$ cat src/rtl/btensor_psum_accum.sv
// Partial-sum accumulation stage: element-wise signed K-tile accumulation.
// Optional saturating adders: define BTC_PSUM_SAT_EN.
module btensor_psum_accum #(
    parameter int NUM_OCT = 4,
    parameter int LANES   = 4,
    parameter int LANE_W  = 32,
    parameter int MAX_K   = 64,
    localparam int DW     = NUM_OCT * LANES * LANE_W,
    localparam int CW     = $clog2(MAX_K + 1)
) (
    input  logic               clk,
    input  logic               rstn,
    input  logic               clr,
    input  logic [NUM_OCT-1:0] oct_mask,
    input  logic               in_valid,
    output logic               in_ready,
    input  logic               in_first,
    input  logic               in_last,
    input  logic [DW-1:0]      in_data,
    output logic               out_valid,
    input  logic               out_ready,
    output logic [DW-1:0]      out_data,
    output logic [CW-1:0]      beat_cnt,
    output logic               sat_flag,
    output logic               proto_err,
    output logic               kovf_err
);

    localparam int EL = NUM_OCT * LANES;
    localparam logic [CW-1:0] KMAX = CW'(MAX_K);

    typedef enum logic {IDLE, ACCUM} state_t;

    state_t        state;
    logic [DW-1:0] acc;
    logic [DW-1:0] masked;
    logic [DW-1:0] nxt;
    logic          take;
    logic          start;

    assign in_ready = !out_valid || out_ready;
    assign take     = in_valid && in_ready;
    assign start    = in_first || (state == IDLE);

    always_comb begin
        masked = in_data;
        for (int o = 0; o < NUM_OCT; o++) begin
            for (int e = 0; e < LANES; e++) begin
                if (!oct_mask[o]) begin
                    masked[(o*LANES+e)*LANE_W +: LANE_W] = '0;
                end
            end
        end
    end

`ifdef BTC_PSUM_SAT_EN
    logic [EL-1:0] clamp;
    logic [LANE_W:0] s;

    always_comb begin
        nxt   = masked;
        clamp = '0;
        s     = '0;
        if (!start) begin
            for (int i = 0; i < EL; i++) begin
                s = {acc[i*LANE_W+LANE_W-1], acc[i*LANE_W +: LANE_W]}
                  + {masked[i*LANE_W+LANE_W-1], masked[i*LANE_W +: LANE_W]};
                if (s[LANE_W] != s[LANE_W-1]) begin
                    clamp[i] = 1'b1;
                    nxt[i*LANE_W +: LANE_W] = s[LANE_W]
                        ? {1'b1, {(LANE_W-1){1'b0}}}
                        : {1'b0, {(LANE_W-1){1'b1}}};
                end else begin
                    nxt[i*LANE_W +: LANE_W] = s[LANE_W-1:0];
                end
            end
        end
    end
`else
    always_comb begin
        nxt = masked;
        if (!start) begin
            for (int i = 0; i < EL; i++) begin
                nxt[i*LANE_W +: LANE_W] = acc[i*LANE_W +: LANE_W]
                                        + masked[i*LANE_W +: LANE_W];
            end
        end
    end

    assign sat_flag = 1'b0;
`endif

    always_ff @(posedge clk or negedge rstn) begin
        if (!rstn) begin
            state     <= IDLE;
            acc       <= '0;
            out_valid <= 1'b0;
            out_data  <= '0;
            beat_cnt  <= '0;
            proto_err <= 1'b0;
            kovf_err  <= 1'b0;
`ifdef BTC_PSUM_SAT_EN
            sat_flag  <= 1'b0;
`endif
        end else begin
            if (out_valid && out_ready) begin
                out_valid <= 1'b0;
            end
            // clr wins over a beat accepted in the same cycle
            if (clr) begin
                state     <= IDLE;
                acc       <= '0;
                beat_cnt  <= '0;
                proto_err <= 1'b0;
                kovf_err  <= 1'b0;
`ifdef BTC_PSUM_SAT_EN
                sat_flag  <= 1'b0;
`endif
            end else if (take) begin
                if (in_first && state == ACCUM) begin
                    proto_err <= 1'b1;
                end
                if (!in_last && !start && beat_cnt == KMAX) begin
                    kovf_err <= 1'b1;
                end
`ifdef BTC_PSUM_SAT_EN
                if (|clamp) begin
                    sat_flag <= 1'b1;
                end
`endif
                if (in_last) begin
                    out_data  <= nxt;
                    out_valid <= 1'b1;
                    acc       <= '0;
                    beat_cnt  <= '0;
                    state     <= IDLE;
                end else begin
                    acc   <= nxt;
                    state <= ACCUM;
                    if (start) begin
                        beat_cnt <= CW'(1);
                    end else if (beat_cnt != KMAX) begin
                        beat_cnt <= beat_cnt + CW'(1);
                    end
                end
            end
        end
    end

endmodule
$ cat config.mk
export PLATFORM = ihp-sg13g2
export DESIGN_NAME = btensor_psum_accum
export DESIGN_NICKNAME = d
export VERILOG_FILES = /design/src/rtl/btensor_psum_accum.sv
export SDC_FILE = /design/constraint.sdc
export NUM_CORES = 2
export LEC_CHECK = 0
export BUFFER_PORTS_ARGS = -buffer_cell sg13g2_buf_1
export CAP_MARGIN = 20
export CORE_MARGIN = 25
export CORE_UTILIZATION = 62
export CTS_BUF_LIST = sg13g2_buf_16
export DETAILED_ROUTE_END_ITERATION = 16
export GPL_TIMING_DRIVEN = 0
export PLACE_DENSITY = 0.85
export SYNTH_ARGS = -nofsm -noshare
export SYNTH_HDL_FRONTEND = slang
export SYNTH_SLANG_ARGS = --single-unit
$ cat constraint.sdc
create_clock -name clk -period 7.5 [get_ports clk]
set_input_delay 0.375 -clock clk [delete_from_list [all_inputs] [get_ports clk]]
set_output_delay 0.375 -clock clk [all_outputs]
set_load 0.02 [all_outputs]
* Word level (Yosys, flattened, before mapping) *
Cells that the tools add are included.

word-level totals
  bits in latches = 0
  bits in registers = 1,035
  memory bits (writable) = 0
  memories kept = 0
  output and inout port bits = 524
  word-level logic and storage cells = 84
  ROM bits = 0
  bits of input ports = 523

cells by class
  multiply operators = 0
  muxes and demuxes = 38
  reductions and logical operators = 18
  shifts and indexed selects = 0
  div/mod/pow operators = 0
  eq/ne operators = 2
  add/sub/neg operators = 17
  bitwise logic cells = 2
  order comparisons = 0

operators with widths
  operator             number
  $mux 512             4
  $add 32x32->32       16
  $mux 32              16
  $mux 7               5
  $mux 1               13
  $add 7x1->7 const B  1
  $eq 7x7->1 const B   1
  $ne 7x7->1 const B   1
  $reduce_and 2->1     3
  $reduce_bool 2->1    3
  $logic_and 1x1->1    5
  $reduce_bool 4->1    1
  $logic_not 1->1      3
  $reduce_and 3->1     1
  $logic_or 1x1->1     2
  $not 1->1            2

* Longest topological paths before layout *
  depth after elaboration = 8
  mapped depth = 29
  depth with buffers taken out = 20

* Worst setup path before layout *
No wires, ideal clock.

  path type = in2reg
  start = in in_data[352]
  end = reg acc[383]
  stages = 28
  arrival = 3.173 ns
  path buffers = 8
  library setup time = 0.121 ns
  required time = 7.379 ns
  setup slack = 4.205 ns
  cell sequence = buf_2 a21oi_2 o21ai_1 buf_4 a221oi_1 nor4_2 o21ai_1 nand4_1 buf_4 a221oi_1 buf_2 a22oi_1 nor3_2 o21ai_1 buf_4 o21ai_1 nand4_1 buf_2 a221oi_1 nand3_1 nand4_1 and4_1 buf_4 a21oi_1 nor3_2 buf_4 mux2_1 nand4_1

between the ends
  longest elaborated chain between the ends = 6

ends and longest elaborated chain
  item                  line  text
  start, declared       19    input logic [DW-1:0] in_data,
  $mux 32               49    if (!oct_mask[o]) begin
  $add 32x32->32        85    + masked[i*LANE_W +: LANE_W];
  $mux 512              82    if (!start) begin
  $mux 512              131   if (in_last) begin
  $mux 512              119   end else if (take) begin
  $mux 512              110   if (clr) begin
  end signal, assigned  138   acc <= nxt;
  end, declared         35    logic [DW-1:0] acc;

Every way passes these cells. The select of a mux whose other input is x is not followed.
A chain may end at the register's enable or synchronous reset.

* Worst setup path after layout *
  start = in oct_mask[3]
  end = reg out_data[497]

between the ends
  longest elaborated chain between the ends = 3

ends and longest elaborated chain
  item                  line  text
  start, declared       14    input logic [NUM_OCT-1:0] oct_mask,
  $mux 32 (*)           49
  $add 32x32->32        85
  $mux 512 (*)          82
  end signal, assigned  132   out_data <= nxt;
  end, declared         22    output logic [DW-1:0] out_data,

Mark *: on every way between the ends. The rest lies on a longest branch, timed or not.

==> flow_summary.toml <==
[yosys]
ys_ff_latch = 1035
synth.area.top_cells = "dfrbpq_1 35%, o21ai_1 11%, nand2_1 11%"
netlist_instances = 11600
syn_area_per_cell_sq_um = 12.6
synth_top_area_frac = 0.345
syn-num-nets = 12100
yosys.cell_types.count = 41
syn_area_sq_um = 147000
synth-seq-area-share = 0.345
synth_common_cells = "2215 x nand2_1, 1848 x o21ai_1, 1363 x buf_1"
yosys_warnings = 1
yosysMostFrequentCell = "nand2_1"
synth-main-ff-cell = "dfrbpq_1"
yosys.area.top_type = "dfrbpq_1"

[drt]
wl_per_cell_um = 39.5
drc = 0
wirelength_um = 523000
ant_nets = 0
drtIter0Drc = 10600
drt_pass1_iterations = 7
vias_per_cell = 7.12
num_vias = 94300

[power_and_ir_drop]
p_per_area_nw_per_um2 = 96.7
leakagePower_nw = 5360
worst_ir_drop_vdd_mv = 4.88

[sta]
setup_viol = 37
drv_slew = 0
drv_fanout = 5
hold_viol_final = 0
max_freq_mhz = 131
period_share = 1.01
setup_slack_ns = -0.105
worstMarginPinSlew_ns = 0.939
setup_tns_ns = -1.52
hold_ws_ns = 0.160
timing.slew.headroom = 0.626
rsz0062_at_grt = "false"
min_period_ns = 7.61
skew_ns = 0.0172

[min_path]
whs_path_depth = 3
hp-start = "in_first"
hold_class = "in2reg"
hold_end = "proto_err"

[placed_design]
finalWeightedCongestion = 0.611
portBuffers = 676
hpwl_um = 422000
post-place-ws_ns = -3.10

[critical_path]
slowest_stage = "buf_1"
start_kind = "input port"
cp.arrival_ns = 7.90
cp_max_fo = 8
cp-end-kind = "flip-flop"
cp_slowest_stage_delay_ns = 0.33
r2r_start = "state"
worstReg2RegEnd = "out_data[204]"
reg2reg_setup_slack_ns = 3.06
critPathKind = "in2reg"
reg2regPathDepth = 13
cp.required_ns = 7.79

[clock_tree]
clk_pin_slew_ns = 0.03
clkLatencyLatePin_ns = 0.44
cts_made_buffers = 179
cts_tree = "built"
cts.sinks = 1035
cts_buffer_depth = 4
cts_root_buffer = "buf_16"
htree_levels = 5
post-cts-setup-buffers = 0

[final_layout]
syn2layout_area_growth_pct = 12.8
drive_gt1_frac = 0.0506
fin_util = 0.705
nNetsFinal = 13800

[outcome]
violations = "fanout limit, setup timing"
outcome = "complete, but fails checks"

[global_route]
antenna_found_initial = 20
first_global_vias = 84600
grt_max_degree = 17
grt_overflow = 0
grt_pass1_wl_um = 722000
grtUsageTotal = 0.224

[floorplan]
core_area_sq_um = 235000
die_w_um = 537
rows = 128
design.die.area_sq_um = 288000
tapCellCount = 0
dieHeight_um = 537
initial_core_util = 0.624
io_pins = 1047

[job]
drv_cap = 0
registers in the layout, indices dropped and copies added, names as in the netlist:
name / count
acc: 512
out_valid: 1
kovf_err: 1
proto_err: 1
out_data: 512
beat_cnt: 7
state: 1
timing repair:
| item | 4_1_cts | 5_1_grt |
|---|---|---|
| gates resized for setup | 48 | 16 |
| endpoints found under the setup margin | 773 | 453 |
| hold buffers | 0 | 0 |
metrics by stage:
stage | total power, mW | cells | cell area, sq um
after detailed placement | 10.5 | 13000 | 157000
after global placement | 11.0 | 12300 | 152000
after CTS | 15.9 | 13200 | 166000
after floorplan | 9.50 | 11600 | 147000
after global routing | 16.3 | 13200 | 166000
final | 16.0 | 13200 | 166000
how the worst max path moves through the flow:
stage	start	end	slack, ns	cells after the start
finish	oct_mask[3]	out_data[497]	-0.11	37
global route	oct_mask[0]	acc[110]	0.02	37
CTS	oct_mask[2]	acc[381]	0.02	43
detailed placement	oct_mask[2]	out_data[256]	-3.10	43
global placement	rstn	out_data[437]	-18.91	1
floorplan	in_data[352]	acc[383]	4.21	28
cells in the final DEF (no fill, tap or decap), types with 9 or more instances in the layout:
cell type	count
a21o_1	136
a21oi_1	688
a21oi_2	22
a221oi_1	112
a22oi_1	271
and2_1	277
and3_1	78
and4_1	23
antennanp	9
buf_1	2738
buf_16	182
buf_2	273
buf_4	134
buf_8	16
dfrbpq_1	1035
inv_1	357
mux2_1	77
nand2_1	2215
nand2b_1	117
nand3_1	341
nand3b_1	75
nand4_1	109
nor2_1	645
nor2b_1	95
nor3_1	229
nor3_2	14
nor4_1	72
o21ai_1	1848
or2_1	185
or3_1	51
or4_1	16
xnor2_1	577
xor2_1	192
per-layer routing:
layer,track usage,wire length (um),vias to the layer above
Metal5,0.00554,8170,-
Metal4,0.0614,76700,574
Metal3,0.373,238000,7927
Metal2,0.468,200000,43400
Metal1,-,-,42300
area by class of cell:
type / count / area, sq um
multi-input cells: 8491 / 80000
fillers: 11200 / 69400
flip-flops and latches: 1035 / 50700
plain buffers: 1725 / 14100
repair buffers: 1436 / 10500
clock buffers: 182 / 8260
inverters: 360 / 1970
diodes: 9 / 49.0
tie cells: 1 / 7.26
cell families after synthesis:
family | after synthesis | synth area share
mux | 77 | 0.00952
buf+inv | 2085 | 0.110
flops | 1035 | 0.345
simple gates | 4567 | 0.257
compound gates | 3078 | 0.202
xor+xnor | 769 | 0.0761
other cells | 1 | 0.0000495
power by group:
group	internal, mW	total, mW	switching, mW
sequential	8.10	8.29	0.197
combinational	0.659	2.28	1.62
clock	3.53	5.44	1.90
worst max-delay path, delay by kind of cell:
family,cells,cell delay [ns]
simple gates,1,0.14
buf+inv,34,7.10
compound gates,1,0.12
xor+xnor,1,0.15
Power figures use the tool's default switching activity.
